`config.mk`:
```
export PLATFORM = ihp-sg13g2
export DESIGN_NAME = fifo_async_rd_packer_flat
export DESIGN_NICKNAME = d
export VERILOG_FILES = /design/src/rtl/fifo_async_rd_packer_if.sv /design/src/rtl/fifo_async_rd_packer.sv /design/src/flat_wrapper.sv
export SDC_FILE = /design/constraint.sdc
export NUM_CORES = 1
export LEC_CHECK = 0
export ABC_AREA = 1
export ABC_CLOCK_PERIOD_IN_PS = 1400
export BUFFER_PORTS_ARGS = -buffer_cell sg13g2_buf_2
export CAP_MARGIN = 10
export CORE_AREA = 22 22 245 248
export DETAILED_ROUTE_END_ITERATION = 8
export DIE_AREA = 0 0 267 270
export PLACE_DENSITY = 0.66
export SLEW_MARGIN = 20
export SYNTH_ARGS = -nofsm -noshare
export SYNTH_HDL_FRONTEND = slang
export SYNTH_SLANG_ARGS = --single-unit
```
`constraint.sdc`:
```
create_clock -name clk -period 1.4 [get_ports clk]
set_input_delay 0.28 -clock clk [delete_from_list [all_inputs] [get_ports clk]]
set_output_delay 0.28 -clock clk [all_outputs]
set_load 0.02 [all_outputs]
```
`src/rtl/fifo_async_rd_packer_if.sv`:
```
// rtl/fifo_async_rd_packer_if.sv - FIFO pop port, flush control and packed beat stream of the read-side packer
interface fifo_async_rd_packer_if #(
    parameter int W = 32,
    parameter int K = 4
);
    logic             fifo_empty_r;
    logic [W-1:0]     fifo_pop_data;
    logic             fifo_pop;
    logic             flush;
    logic             out_ready;
    logic             out_valid_r;
    logic [W*K-1:0]   out_data_r;
    logic [K-1:0]     out_mask_r;
    logic             flush_done_r;
    logic             busy;

    // Environment side: owns the FIFO head, flush request and downstream ready
    modport master (
        output fifo_empty_r, fifo_pop_data, flush, out_ready,
        input  fifo_pop, out_valid_r, out_data_r, out_mask_r, flush_done_r, busy
    );

    // Packer side
    modport slave (
        input  fifo_empty_r, fifo_pop_data, flush, out_ready,
        output fifo_pop, out_valid_r, out_data_r, out_mask_r, flush_done_r, busy
    );
endinterface

```
`src/rtl/fifo_async_rd_packer.sv`:
```
// rtl/fifo_async_rd_packer.sv - packs K FIFO words per output beat with flush-driven partial beats
module fifo_async_rd_packer #(
    parameter int W     = 32,
    parameter int K     = 4,
    parameter int CNT_W = $clog2(K + 1)
) (
    input  logic                  clk,
    input  logic                  rst_n,
    fifo_async_rd_packer_if.slave bus
);
    typedef enum logic {
        IDLE = 1'b0,
        PEND = 1'b1
    } flush_state_t;

    localparam logic [CNT_W-1:0] CNT_K    = CNT_W'(K);
    localparam logic [CNT_W-1:0] CNT_KM1  = CNT_W'(K - 1);
    localparam logic [K-1:0]     MASK_ALL = {K{1'b1}};

    flush_state_t       state_r;
    flush_state_t       state_nxt;
    logic [CNT_W-1:0]   acc_cnt_r;
    logic [CNT_W-1:0]   acc_cnt_nxt;
    logic [W-1:0]       acc_r [K];

    logic               out_valid_r;
    logic [W*K-1:0]     out_data_r;
    logic [K-1:0]       out_mask_r;
    logic               flush_done_r;

    logic               flush_pend_r;
    logic               can_load;
    logic               fpend;
    logic               pop;
    logic               load;
    logic               wr_en;
    logic [CNT_W-1:0]   wr_lane;
    logic               done_nxt;
    logic [W*K-1:0]     acc_flat;
    logic [K-1:0]       cnt_mask;
    logic [W*K-1:0]     load_data;
    logic [K-1:0]       load_mask;

    assign flush_pend_r = (state_r == PEND);
    assign can_load     = ~out_valid_r | bus.out_ready;
    assign fpend        = bus.flush | flush_pend_r;
    // Gated by rst_n so the FIFO never sees a pop while the packer is held in reset
    assign pop          = rst_n & ~bus.fifo_empty_r & ~fpend
                        & ((acc_cnt_r < CNT_K) | can_load);

    // Flatten the accumulator; lanes at or above the fill count read as zero
    always_comb begin
        acc_flat = '0;
        cnt_mask = '0;
        for (int i = 0; i < K; i++) begin
            if (CNT_W'(i) < acc_cnt_r) begin
                acc_flat[i*W +: W] = acc_r[i];
                cnt_mask[i]        = 1'b1;
            end
        end
    end

    // Flush FSM next state plus accumulator/output load decisions
    always_comb begin
        state_nxt   = state_r;
        acc_cnt_nxt = acc_cnt_r;
        load        = 1'b0;
        load_data   = acc_flat;
        load_mask   = cnt_mask;
        wr_en       = 1'b0;
        wr_lane     = acc_cnt_r;
        done_nxt    = 1'b0;

        case (state_r)
            IDLE: begin
                if (bus.flush) begin
                    state_nxt = PEND;
                end
            end
            PEND: begin
                if (acc_cnt_r == '0) begin
                    state_nxt = IDLE;
                    done_nxt  = 1'b1;
                end else if (can_load) begin
                    load        = 1'b1;
                    acc_cnt_nxt = '0;
                    state_nxt   = IDLE;
                    done_nxt    = 1'b1;
                end
            end
            default: state_nxt = IDLE;
        endcase

        // A full accumulator parked behind a stalled output drains as soon as the output frees up
        if (acc_cnt_r == CNT_K && can_load) begin
            load        = 1'b1;
            acc_cnt_nxt = '0;
        end

        if (pop) begin
            if (acc_cnt_r == CNT_K) begin
                // Accumulator unloads this cycle, so the new word starts the next beat
                wr_en       = 1'b1;
                wr_lane     = '0;
                acc_cnt_nxt = CNT_W'(1);
            end else if (acc_cnt_r == CNT_KM1 && can_load) begin
                // Final word bypasses the accumulator straight into the output register
                load                        = 1'b1;
                load_data[(K-1)*W +: W]     = bus.fifo_pop_data;
                load_mask                   = MASK_ALL;
                acc_cnt_nxt                 = '0;
            end else begin
                wr_en       = 1'b1;
                acc_cnt_nxt = acc_cnt_r + 1'b1;
            end
        end
    end

    // Flush FSM state register
    always_ff @(posedge clk or negedge rst_n) begin
        if (!rst_n) begin
            state_r <= IDLE;
        end else begin
            state_r <= state_nxt;
        end
    end

    // Accumulator lanes and fill count
    always_ff @(posedge clk or negedge rst_n) begin
        if (!rst_n) begin
            acc_cnt_r <= '0;
            for (int i = 0; i < K; i++) begin
                acc_r[i] <= '0;
            end
        end else begin
            acc_cnt_r <= acc_cnt_nxt;
            for (int i = 0; i < K; i++) begin
                if (wr_en && wr_lane == CNT_W'(i)) begin
                    acc_r[i] <= bus.fifo_pop_data;
                end
            end
        end
    end

    // Output beat register; data and mask only change on a load so they hold under backpressure
    always_ff @(posedge clk or negedge rst_n) begin
        if (!rst_n) begin
            out_valid_r  <= 1'b0;
            out_data_r   <= '0;
            out_mask_r   <= '0;
            flush_done_r <= 1'b0;
        end else begin
            flush_done_r <= done_nxt;
            if (load) begin
                out_valid_r <= 1'b1;
                out_data_r  <= load_data;
                out_mask_r  <= load_mask;
            end else if (bus.out_ready) begin
                out_valid_r <= 1'b0;
            end
        end
    end

    assign bus.fifo_pop     = pop;
    assign bus.out_valid_r  = out_valid_r;
    assign bus.out_data_r   = out_data_r;
    assign bus.out_mask_r   = out_mask_r;
    assign bus.flush_done_r = flush_done_r;
    assign bus.busy         = (acc_cnt_r != '0) | out_valid_r | flush_pend_r;
endmodule

```
`src/flat_wrapper.sv`:
```
// flat-port wrapper written by rule: the top's interface ports become plain ports
module fifo_async_rd_packer_flat 
#(
    parameter int W     = 32,
    parameter int K     = 4,
    parameter int CNT_W = $clog2(K + 1)
)
  (clk, rst_n, bus_fifo_empty_r, bus_fifo_pop_data, bus_flush, bus_out_ready, bus_fifo_pop, bus_out_valid_r, bus_out_data_r, bus_out_mask_r, bus_flush_done_r, bus_busy);
  fifo_async_rd_packer_if #(.W(W), .K(K)) bus_i ();
  input  logic clk;
  input  logic rst_n;
  input wire logic [$bits(bus_i.fifo_empty_r)-1:0] bus_fifo_empty_r;
  input wire logic [$bits(bus_i.fifo_pop_data)-1:0] bus_fifo_pop_data;
  input wire logic [$bits(bus_i.flush)-1:0] bus_flush;
  input wire logic [$bits(bus_i.out_ready)-1:0] bus_out_ready;
  output wire logic [$bits(bus_i.fifo_pop)-1:0] bus_fifo_pop;
  output wire logic [$bits(bus_i.out_valid_r)-1:0] bus_out_valid_r;
  output wire logic [$bits(bus_i.out_data_r)-1:0] bus_out_data_r;
  output wire logic [$bits(bus_i.out_mask_r)-1:0] bus_out_mask_r;
  output wire logic [$bits(bus_i.flush_done_r)-1:0] bus_flush_done_r;
  output wire logic [$bits(bus_i.busy)-1:0] bus_busy;
  assign bus_i.fifo_empty_r = bus_fifo_empty_r;
  assign bus_i.fifo_pop_data = bus_fifo_pop_data;
  assign bus_i.flush = bus_flush;
  assign bus_i.out_ready = bus_out_ready;
  assign bus_fifo_pop = bus_i.fifo_pop;
  assign bus_out_valid_r = bus_i.out_valid_r;
  assign bus_out_data_r = bus_i.out_data_r;
  assign bus_out_mask_r = bus_i.out_mask_r;
  assign bus_flush_done_r = bus_i.flush_done_r;
  assign bus_busy = bus_i.busy;
  fifo_async_rd_packer #(.W(W), .K(K), .CNT_W(CNT_W)) u_core (.clk(clk), .rst_n(rst_n), .bus(bus_i));
endmodule
```
# Yosys cells after proc, flatten, opt, wreduce, memory -nomap -nowiden
# Index checks and enable logic that the tools add are counted.
dict set report op_classes {
  add_sub_neg 1
  order_cmp 5
  n_eq_ne 6
  muxes 41
  bitwise 12
  reduce_logical 13
}
# cell count
set ops {}
lappend ops {{32-bit two-way mux} 7}
lappend ops {{3-bit two-way mux} 9}
lappend ops {{1-bit two-way mux} 21}
lappend ops {{4-bit two-way mux} 3}
lappend ops {{3-bit by 2-bit == test with 1-bit output (second input constant)} 3}
lappend ops {{3-bit nonzero test} 3}
lappend ops {{1-bit logical AND} 6}
lappend ops {{3-bit logical NOT} 2}
lappend ops {{1-bit by 3-bit < comparator with 1-bit output (first input constant)} 2}
lappend ops {{2-bit by 3-bit < comparator with 1-bit output (first input constant)} 2}
lappend ops {{1-bit OR} 5}
lappend ops {{1-bit inverter} 4}
lappend ops {{3-bit by 1-bit adder with 3-bit output (second input constant)} 1}
lappend ops {{1-bit bitwise AND} 3}
lappend ops {{3-bit by 1-bit == test with 1-bit output (second input constant)} 1}
lappend ops {{3-bit == test (second input constant)} 1}
lappend ops {{3-bit < comparator (second input constant)} 1}
lappend ops {{3-bit != test (second input constant)} 1}
lappend ops {{3-bit AND reduction} 1}
lappend ops {{1-bit case mux with 2 select lines} 1}
lappend ops {{2-bit nonzero test} 1}
dict set report totals {
  reg_bits 266
  inputBits 37
  out_inout_bits 136
  elab_cells 88
}

# Longest topological paths before layout
# Gate-level depths: netlist of run 1.
dict set report logic_depth {
  word_depth 10
  ltp_mapped 12
}

# Worst setup path after synthesis of run 1
# OpenSTA, ideal clock, no wires.
dict set report synth_timing {
  path_type {in2reg}
  from {input port bus_out_ready}
  to {register u_core.out_data_r[0], in the netlist u_core.bus.out_data_r[0]}
  arrival_time_ps 1048
  required_ps 1274
  slack_ps 226
  cell_stages 11
  path_buffers 5
  path_cell_list {inv_1 nand2_1 nor2b_2 buf_4 nand2_1 nand2_2 buf_8 buf_16 buf_16 buf_16 o21ai_1}
}
dict set report synth_via {
  elab_chain_cells 8
  elab_cells_between_ends 12
}
# item line_no
set synth_rtl {}
lappend synth_rtl {{from (decl)} flat_wrapper.sv:15} ;# input wire logic [$bits(bus_i.out_ready)-1:0] bus_out_ready;
lappend synth_rtl {{1-bit OR *} fifo_async_rd_packer.sv:45} ;# assign can_load = ~out_valid_r | bus.out_ready;
lappend synth_rtl {{1-bit two-way mux} fifo_async_rd_packer.sv:84} ;# end else if (can_load) begin
lappend synth_rtl {{1-bit two-way mux} fifo_async_rd_packer.sv:81} ;# if (acc_cnt_r == '0) begin
lappend synth_rtl {{1-bit two-way mux} fifo_async_rd_packer.sv:74} ;# case (state_r)
lappend synth_rtl {{1-bit two-way mux} fifo_async_rd_packer.sv:95} ;# if (acc_cnt_r == CNT_K && can_load) begin
lappend synth_rtl {{1-bit two-way mux} fifo_async_rd_packer.sv:106} ;# end else if (acc_cnt_r == CNT_KM1 && can_load) begin
lappend synth_rtl {{1-bit two-way mux} fifo_async_rd_packer.sv:101} ;# if (acc_cnt_r == CNT_K) begin
lappend synth_rtl {{1-bit two-way mux *} fifo_async_rd_packer.sv:100} ;# if (pop) begin
lappend synth_rtl {{to (signal assigned)} fifo_async_rd_packer.sv:156} ;# out_data_r <= load_data;
lappend synth_rtl {{to (decl)} fifo_async_rd_packer.sv:27} ;# logic [W*K-1:0] out_data_r;
# Mark *: on every way between the ends. The rest lies on a longest branch, timed or not.
# A chain may end at the register's enable or synchronous reset.

# Final worst setup path of run 1
dict set report layout_timing {
  from {register u_core.acc_cnt_r[2]}
  to {output port bus_busy}
}
dict set report layout_via {
  elab_chain_cells 3
}
# item line_no
set layout_rtl {}
lappend layout_rtl {{from (decl)} fifo_async_rd_packer.sv:22} ;# logic [CNT_W-1:0] acc_cnt_r;
lappend layout_rtl {{from (signal assigned)} fifo_async_rd_packer.sv:136} ;# acc_cnt_r <= acc_cnt_nxt;
lappend layout_rtl {{3-bit nonzero test} fifo_async_rd_packer.sv:169} ;# assign bus.busy = (acc_cnt_r != '0) | out_valid_r | flush_pend_r;
lappend layout_rtl {{1-bit OR (2 in series)} fifo_async_rd_packer.sv:169}
lappend layout_rtl {{to (decl)} flat_wrapper.sv:21} ;# output wire logic [$bits(bus_i.busy)-1:0] bus_busy;
# Every way passes these cells.

==> flow_summary_export.csv, run 1 <==
group,metric,value,unit
run_status,status,"completed",
hold_path,hp-class,"in -> reg",
clock_network,holdBufCountCts,0,
timing,fmax,746,MHz
timing,maxSlewViolCount,0,
routing,first_pass_iters,4,
logic_synthesis,synth.area.top_cells,"dfrbpq_1 59%, nand2_1 16%, nand3_1 5.4%",
worst_setup_path,critical_path_class,"reg -> out",
timing,relSlewSlack,90.2,%
worst_setup_path,slowest_delay,0.18,ns
logic_synthesis,ys_warn_count,1,
routing,via_count,9452,
clock_network,cts.sinks,266,
clock_network,clk_pin_slew,0.03,ns
clock_network,cts_buffers,43,
timing,setup_viol,0,
cells_and_area,diodes,0,
timing,finalHoldViolCount,0,
clock_network,htreeDepth,3,
logic_synthesis,netlist-cell-type-count,21,
global_routing,grt_max_degree,9,
pwr,p_leak,1610,nW
logic_synthesis,synth_cells,1342,
logic_synthesis,ys_seq_area_share,59.1,%
worst_setup_path,crit_path_end_kind,"output port",
clock_network,cts_max_path_buffers,3,
logic_synthesis,syn_avg_cell_area,16.4,um2
worst_setup_path,arrival,1.06,ns
global_routing,grt_antenna_before_repair,0,
cells_and_area,fin_area,26400,um2
cells_and_area,nets,1717,
logic_synthesis,post-synth-top-count-cell,"nand2_1",
worst_setup_path,start_kind,"register",
placed_design,placed_cell_area,24300,um2
global_routing,grt_pass1_wl,69.6,mm
cells_and_area,seq_area,13000,um2
timing,rsz0062_at_grt,"true",
global_routing,track_usage,8.28,%
placed_design,io_buffers,172,
placed_design,place_congestion,0.531,
timing,worst_slew_pin_slew,0.246,ns
job,drv_cap,0,
cells_and_area,multi_input_area,6790,um2
logic_synthesis,synth-main-ff-cell,"dfrbpq_1",
floorplan,die-area,72100,um2
worst_setup_path,cp.buffers_inverters,3,
routing,drc,0,
floorplan,rows,59,
logic_synthesis,ys_ff_latch,266,
worst_setup_path,worstPathMaxFanout,6,
cells_and_area,syn2layout_area_growth,19.7,%
logic_synthesis,synth_top_area_share,59.1,%
clock_network,clockRootBuffer,"buf_8",
timing,drv_fanout,0,
floorplan,start_util,44.4,%
floorplan,die_h,270,um
clock_network,clock_latency,0.31,ns
pwr,ir_drop,20.6,mV
routing,detail-route-antenna-nets,0,
routing,totalWireLength,45.7,mm
worst_setup_path,crit_top_cell,"buf_2",
floorplan,taps,0,
cells_and_area,fillers,2799,
pwr,power.density,1020,nW/um2
logic_synthesis,yosysTopAreaCell,"dfrbpq_1",
timing,finalCritPeriodShare,95.7,%
global_routing,grt-ovfl-total,0,
routing,wl_per_cell,27.1,um
worst_setup_path,crit_family,"buffers and inverters",
floorplan,ios,173,
cells_and_area,layout-drive-gt1-share,19.1,%
placed_design,dp_slack,-0.0237,ns
timing,clock_skew,0.0110,ns
placed_design,dp_hpwl,35.5,mm
timing,timing.final.crit_period,1.34,ns
timing,setup_ws,0.0600,ns
floorplan,die_x,267,um
worst_setup_path,crit_slowest_cell,"dfrbpq_1",
logic_synthesis,synth_commonest_cells,"492 x nand2_1, 266 x dfrbpq_1, 139 x inv_1",
logic_synthesis,syn_area,22100,um2
global_routing,grt_pass1_vias,9931,
clock_network,cts_tree,"built",
worst_setup_path,path_cells,"buf_2 > nor2_2 > buf_8 > nand4_1 > buf_2",
logic_synthesis,syn_nets,1379,
routing,drtIter0Drc,370,
worst_setup_path,worstPathRequired,1.12,ns
routing,via_per_inst,5.61,
floorplan,core_area,49700,um2
worst min-delay path: stages:
cell and delay (ns):
buf_2 0.08, nand3_1 0.05, nand2_1 0.04
logic make-up (layout without fill, tap and decap cells):
kind of cell / count (synthesis) / after routing / share of synthesized area, %
DFF: 266 / 266 / 59.1
buffers and inverters: 231 / 574 / 10.1
AOI/OAI and AO/OA: 134 / 134 / 5.51
and+or+nand+nor: 711 / 711 / 25.3
flip-flops by register name (all words and copies together), names as in the netlist:
name                     cells
u_core.acc_r               128
u_core.bus.out_mask_r        4
u_core.bus.out_data_r      128
u_core.flush_pend_r          1
u_core.bus.out_valid_r       1
u_core.acc_cnt_r             3
u_core.bus.flush_done_r      1
cell usage in the layout, fill, tap and decap left out, drive strengths merged:
cell type / instances
a21oi: 2
buf: 431
dfrbpq: 266
inv: 143
nand2: 499
nand2b: 3
nand3: 132
nand4: 2
nor2: 7
nor2b: 66
nor3: 2
o21ai: 132
cell type report:
| type | instances | area share (%) |
|---|---|---|
| multi-input combinational | 845 | 25.7 |
| clock buffer | 50 | 7.85 |
| inverter | 143 | 3.00 |
| timing repair buffer | 381 | 14.1 |
| sequential | 266 | 49.3 |
routing by layer:
layer / routed length [um] / GRT usage (%) / part of all wire, %
Metal5: 0 / 0 / 0
Metal3: 21500 / 14.1 / 47
Metal2: 23500 / 19.6 / 52
Metal4: 645 / 0 / 1.4
metrics by stage:
stage          util [%]  power, mW  hold WS, ns  instances  TNS (ns)
2_1_floorplan         -       18.4        0.263       1342         0
3_3_place_gp       49.0       20.0        0.274       1635         0
3_5_place_dp       49.0       20.1        0.276       1635    -0.258
4_1_cts            53.1       27.1        0.165       1684         0
5_1_grt            53.2       28.1        0.164       1685   -0.0219
6_report           53.2       27.0        0.183       1685         0
final timing paths:
| path | slack, ns | depth (start not counted) | from | endpoint |
|---|---|---|---|---|
| max | 0.06 | 5 | u_core.acc_cnt_r[2]$_DFFE_PN0P_ | bus_busy |
| min in group asynchronous | 0.33 | 3 | rst_n | u_core.bus.out_data_r[126]$_DFFE_PN0P_ |
| min reg2reg | 0.28 | 2 | u_core.acc_r[71]$_DFFE_PN0P_ | u_core.acc_r[71]$_DFFE_PN0P_ |
| min | 0.18 | 3 | bus_fifo_pop_data[3] | u_core.acc_r[3]$_DFFE_PN0P_ |
| max in group asynchronous | 0.39 | 6 | rst_n | u_core.bus.out_data_r[54]$_DFFE_PN0P_ |
| max reg2reg | 0.12 | 9 | u_core.acc_cnt_r[0]$_DFFE_PN0P_ | u_core.bus.out_data_r[114]$_DFFE_PN0P_ |
power breakdown:
part	internal [mW]	total [mW]	switching, mW
Sequential	13.3	14.0	0.697
Combinational	2.61	6.03	3.42
Clock	4.71	7.01	2.30
what timing repair did:
item	in CTS	in global routing
endpoints found under the setup margin	2	3
setup buffers	0	1
gates resized for setup	3	2
pin swaps	0	2
(Power assumes the default switching activity.)
==> run 2, diff against run 1 <==
--- a/config.mk
+++ b/config.mk
@@ -9,9 +9,9 @@
 export ABC_CLOCK_PERIOD_IN_PS = 1400
 export BUFFER_PORTS_ARGS = -buffer_cell sg13g2_buf_2
 export CAP_MARGIN = 10
-export CORE_AREA = 22 22 245 248
+export CORE_AREA = 18 18 241 244
 export DETAILED_ROUTE_END_ITERATION = 8
-export DIE_AREA = 0 0 267 270
+export DIE_AREA = 0 0 259 262
 export PLACE_DENSITY = 0.66
 export SLEW_MARGIN = 20
 export SYNTH_ARGS = -nofsm -noshare
==> run 2 against run 1 <==
Net effect: sequential share of layout area about the same; sequential power barely moved; power fell by 0.17%; critical endpoint is now u_core.bus.out_data_r[50]$_DFFE_PN0P_.
==> flow_summary_export.csv, run 2 (synthesis gave the netlist of run 1 again) <==
group,metric,value,unit
floorplan,start_util,44.4,%
global_routing,use_metal2,20.0,%
global_routing,grt_antenna_before_repair,0,
routing,totalWireLength,44.9,mm
floorplan,rows,59,
global_routing,grt_max_degree,9,
routing,wl_per_cell,26.5,um
worst_setup_path,crit_end,"u_core.bus.out_data_r[50]$_DFFE_PN0P_",
pwr,p_leak,1620,nW
cells_and_area,final_cell_mix,"492 x nand2_1, 262 x dfrbpq_1, 201 x buf_2",
clock_network,cts_tree,"built",
clock_network,clock_latency,0.31,ns
placed_design,place_congestion,0.499,
routing,via_per_inst,5.67,
global_routing,busiest_layer,"Metal2",
worst_setup_path,critical_path_class,"reg -> reg",
timing,relSlewSlack,89.5,%
placed_design,dp_hpwl,34.6,mm
worst_setup_path,worstPathMaxFanout,8,
floorplan,die_x,259,um
routing,drc,0,
worst_setup_path,r2r_end,"u_core.bus.out_data_r[50]$_DFFE_PN0P_",
clock_network,clk_pin_slew,0.03,ns
cells_and_area,multi_input_area,6800,um2
cells_and_area,diodes,0,
routing,drtIter0Drc,412,
timing,setup_ws,0.0869,ns
hold_path,hp-class,"in -> reg",
worst_setup_path,reg2reg_depth,11,
worst_setup_path,r2r_slack,0.09,ns
global_routing,grt_pass1_wl,68.5,mm
timing,whs,0.184,ns
global_routing,use_metal3,14.9,%
routing,first_pass_iters,5,
floorplan,taps,0,
cells_and_area,final_common_cell,"nand2_1",
timing,clock_skew,0.0122,ns
timing,rsz0062_at_grt,"true",
worst_setup_path,r2r-start,"u_core.acc_cnt_r[2]$_DFFE_PN0P_",
placed_design,io_buffers,172,
global_routing,metal4_usage,0.0188,%
worst_setup_path,worstPathRequired,1.58,ns
floorplan,die-area,67900,um2
pwr,ir_drop,32.3,mV
worst_setup_path,crit_path_end_kind,"register",
worst_setup_path,arrival,1.49,ns
timing,drv_fanout,0,
timing,finalHoldViolCount,0,
placed_design,dp.cells,1638,
clock_network,clockRootBuffer,"buf_8",
job,drv_cap,0,
routing,detail-route-antenna-nets,0,
floorplan,core_area,49700,um2
floorplan,ios,173,
run_status,status,"completed",
clock_network,cts_max_path_buffers,3,
cells_and_area,nets,1725,
pwr,power.density,1020,nW/um2
clock_network,cts.sinks,266,
global_routing,grt_pass1_vias,9995,
global_routing,track_usage,8.63,%
cells_and_area,fillers,2759,
placed_design,dp_slack,-0.0961,ns
global_routing,grt-ovfl-total,0,
cells_and_area,final_cells,1693,
floorplan,die_h,262,um
cells_and_area,reg.largest.list,"u_core.acc_r (128), u_core.bus.out_data_r (128), u_core.bus.out_mask_r (4)",
routing,via_count,9600,
timing,maxSlewViolCount,0,
timing,setup_tns,0,ns
timing,fmax,762,MHz
timing,worst_slew_pin_slew,0.263,ns
timing,finalCritPeriodShare,93.8,%
cells_and_area,layout-drive-gt1-share,18.6,%
worst_setup_path,crit_path_start,"u_core.acc_cnt_r[2]$_DFFE_PN0P_",
cells_and_area,syn2layout_area_growth,19.8,%
clock_network,htreeDepth,3,
worst_setup_path,start_kind,"register",
clock_network,cts_buffers,43,
pwr,p_total,27.0,mW
cells_and_area,seq_area,13000,um2
timing,setup_viol,0,
timing,timing.final.crit_period,1.31,ns
[run 2: cell types whose count changed in the layout (fill, tap and decap cells not counted)]
| cell | change |
|---|---|
| buf_1 | +20 |
| buf_2 | -9 |
| buf_4 | -2 |
| buf_8 | -1 |
| dfrbpq_1 | -3 |
| dfrbpq_2 | +3 |
| inv_1 | -1 |
| inv_2 | +1 |
| nor2_1 | -1 |
| nor2_2 | +1 |
[run 2: power breakdown]
group          switching, mW  internal [mW]  total (mW)
Clock                   2.31           4.71        7.01
Combinational           3.40           2.57        5.97
Sequential             0.706           13.3        14.0
Total                   6.41           20.5        27.0
[run 2: worst min-delay path by stage]
| stage | to | slack, ns | startpoint | cells after the start |
|---|---|---|---|---|
| 6_report | u_core.acc_r[67]$_DFFE_PN0P_ | 0.18 | bus_fifo_pop_data[3] | 3 |
| 5_1_grt | u_core.acc_r[10]$_DFFE_PN0P_ | 0.16 | bus_fifo_pop_data[10] | 3 |
| 4_1_cts | u_core.acc_r[67]$_DFFE_PN0P_ | 0.17 | bus_fifo_pop_data[3] | 3 |
| 3_5_place_dp | u_core.acc_r[76]$_DFFE_PN0P_ | 0.28 | u_core.acc_r[76]$_DFFE_PN0P_ | 2 |
| 3_3_place_gp | u_core.bus.out_data_r[10]$_DFFE_PN0P_ | 0.27 | u_core.acc_r[106]$_DFFE_PN0P_ | 2 |
| 2_1_floorplan | u_core.acc_r[65]$_DFFE_PN0P_ | 0.26 | u_core.acc_r[65]$_DFFE_PN0P_ | 2 |
[run 2: critical path, cell delays in order, from the launching register on]
cell and delay, ns:
dfrbpq_2 0.21, inv_2 0.05, nand3_1 0.14, nor2b_2 0.09, nand2_1 0.09, nand2_2 0.07, buf_8 0.11, buf_8 0.08
buf_1 0.10, buf_4 0.13, nand2_1 0.06, o21ai_1 0.04
[run 2: per-stage QoR]
step | area [um2] | util [%]
2_1_floorplan | 22100 | -
6_report | 26400 | 53.2
3_5_place_dp | 24300 | 48.9
3_3_place_gp | 24300 | 48.8
5_1_grt | 26400 | 53.2
4_1_cts | 26300 | 53.0
[run 2: timing repair]
item                       CTS  global route
setup buffers                0             5
hold buffers                 0             0
gates resized for setup      2            10
setup endpoints to repair    2            29
pin swaps                    0             4
[run 2: layer usage]
metal / up-vias / wire [um]
Metal1: 5078 / -
Metal5: - / 0
Metal2: 4377 / 22500
Metal3: 145 / 21500
Metal4: 0 / 934
[run 2: layout make-up]
type / instances / share of cell area, %
sequential: 266 / 49.3
multi-input combinational: 845 / 25.7
timing repair buffer: 389 / 14.1
clock buffer: 50 / 7.84
inverter: 143 / 3.01
==> run 3, diff against run 2 <==
==> constraint.sdc (replaced) <==
create_clock -name clk -period 1.4 [get_ports clk]
set_input_delay 0.07 -clock clk [delete_from_list [all_inputs] [get_ports clk]]
set_output_delay 0.07 -clock clk [all_outputs]
set_load 0.02 [all_outputs]
==> run 3 against run 2 <==
Net effect: setup slack improved by 0.029 ns; sequential power barely moved; die area did not move; global-route usage fell by 0.16 points; clock-buffer cell count did not move; register-to-register slack improved by 0.03 ns; combinational power fell by 5.2%; critical endpoint is now u_core.bus.out_data_r[69]$_DFFE_PN0P_; non-clock buffer count rose by 16; via count fell by 1.1%; power fell by 1.3%; highest routed layer unchanged; critical path type unchanged; critical path depth fell by 1.
==> flow_summary_export.csv, run 3 (synthesis gave the netlist of run 1 again) <==
group,metric,value,unit
clock_network,cts_buffers,43,
routing,drc,0,
cells_and_area,final_cell_mix,"491 x nand2_1, 266 x dfrbpq_1, 216 x buf_2",
cells_and_area,final_common_cell,"nand2_1",
global_routing,grt-ovfl-total,0,
job,drv_cap,0,
clock_network,cts_max_path_buffers,3,
cells_and_area,reg.largest.list,"u_core.acc_r (128), u_core.bus.out_data_r (128), u_core.bus.out_mask_r (4)",
floorplan,core_area,49700,um2
floorplan,start_util,44.4,%
floorplan,die_h,262,um
timing,timing.final.crit_period,1.28,ns
clock_network,clockRootBuffer,"buf_8",
floorplan,die-area,67900,um2
clock_network,htreeDepth,3,
pwr,p_leak,1610,nW
worst_setup_path,r2r_slack,0.12,ns
timing,worst_slew_pin_slew,0.256,ns
floorplan,taps,0,
timing,maxSlewViolCount,0,
worst_setup_path,r2r-start,"u_core.acc_cnt_r[2]$_DFFE_PN0P_",
pwr,power.density,1000,nW/um2
worst_setup_path,crit_path_start,"u_core.acc_cnt_r[2]$_DFFE_PN0P_",
timing,drv_fanout,0,
placed_design,io_buffers,172,
worst_setup_path,crit_end,"u_core.bus.out_data_r[69]$_DFFE_PN0P_",
routing,drtIter0Drc,459,
cells_and_area,diodes,0,
clock_network,clk_pin_slew,0.03,ns
worst_setup_path,start_kind,"register",
global_routing,track_usage,8.46,%
timing,fmax,779,MHz
timing,setup_viol,0,
timing,relSlewSlack,89.8,%
global_routing,grt_pass1_wl,67.4,mm
worst_setup_path,arrival,1.45,ns
routing,via_per_inst,5.56,
placed_design,dp_hpwl,34.3,mm
placed_design,place_congestion,0.497,
global_routing,grt_antenna_before_repair,0,
worst_setup_path,worstPathMaxFanout,7,
worst_setup_path,r2r_end,"u_core.bus.out_data_r[69]$_DFFE_PN0P_",
floorplan,ios,173,
global_routing,grt_pass1_vias,9919,
worst_setup_path,crit_path_end_kind,"register",
floorplan,die_x,259,um
routing,wl_per_cell,25.9,um
routing,detail-route-antenna-nets,0,
timing,finalCritPeriodShare,91.7,%
run_status,status,"completed",
clock_network,cts.sinks,266,
cells_and_area,layout-drive-gt1-share,17.8,%
floorplan,rows,59,
timing,clock_skew,0.00386,ns
pwr,ir_drop,22.2,mV
placed_design,dp.cells,1629,
cells_and_area,final_cells,1709,
timing,rsz0062_at_grt,"false",
global_routing,grt_max_degree,9,
worst_setup_path,worstPathRequired,1.56,ns
hold_path,hp-class,"in -> reg",
routing,totalWireLength,44.2,mm
routing,first_pass_iters,5,
timing,finalHoldViolCount,0,
worst_setup_path,reg2reg_depth,10,
clock_network,cts_tree,"built",
worst_setup_path,critical_path_class,"reg -> reg",
cells_and_area,syn2layout_area_growth,20.4,%
clock_network,clock_latency,0.30,ns
cells_and_area,nets,1741,
timing,setup_tns,0,ns
routing,via_count,9496,
==> run 3: final cells by class <==
type                       count  area (um2)
fill                        2767       23100
sequential                   266       13000
clock buffer                  50        2070
inverter                     143         793
multi-input combinational    845        6800
timing repair buffer         405        3860
==> run 3: timing repair <==
action | 4_1_cts | 5_1_grt
setup endpoints to repair | 0 | 66
resized for setup | 0 | 19
setup buffers | 0 | 2
hold endpoints to repair | 89 | 0
hold buffers | 28 | 0
==> run 3: metal layers <==
layer / wire length (um) / global-route usage (%) / vias to the layer above
Metal5: 0 / 0 / -
Metal4: 480 / 0 / 0
Metal3: 20700 / 14.6 / 93
Metal2: 23000 / 19.6 / 4291
Metal1: - / - / 5112
==> run 3: how the worst min path moves through the flow <==
stage	slack (ns)	cells past startpoint	to	start
6_report	0.02	3	u_core.acc_r[53]$_DFFE_PN0P_	bus_fifo_pop_data[21]
5_1_grt	0.004	3	u_core.acc_r[62]$_DFFE_PN0P_	bus_fifo_pop_data[30]
4_1_cts	0.002	3	u_core.acc_r[26]$_DFFE_PN0P_	bus_fifo_pop_data[26]
3_5_place_dp	0.28	2	u_core.acc_r[72]$_DFFE_PN0P_	u_core.acc_r[72]$_DFFE_PN0P_
3_3_place_gp	0.27	2	u_core.acc_r[26]$_DFFE_PN0P_	u_core.acc_r[26]$_DFFE_PN0P_
2_1_floorplan	0.17	0	u_core.acc_cnt_r[0]$_DFFE_PN0P_	rst_n
==> run 3: worst max-delay path, cell delays in order (launching register included) <==
cell	delay (ns)
dfrbpq_1	0.23
inv_2	0.07
nand3_1	0.13
nor2b_2	0.11
nand2_2	0.07
nand2_2	0.09
buf_8	0.12
buf_2	0.10
buf_1	0.11
nand2_1	0.07
o21ai_1	0.05
==> run 3: through the flow <==
stage          total power, mW  util [%]  setup WS, ns  area [um2]  hold slack, ns
6_report                  26.6      53.5         0.116       26600          0.0223
5_1_grt                   27.7      53.5      0.000211       26600         0.00363
4_1_cts                   26.7      53.4        0.0174       26500         0.00213
3_5_place_dp              19.6      48.3        0.0794       24000           0.277
3_3_place_gp              19.5      48.2         0.101       24000           0.273
2_1_floorplan             18.4         -         0.269       22100           0.167
==> run 3: power by group <==
part / total, mW / switching [mW] / internal (mW)
logic: 5.66 / 3.34 / 2.32
clock network: 6.98 / 2.27 / 4.71
registers: 14.0 / 0.710 / 13.3
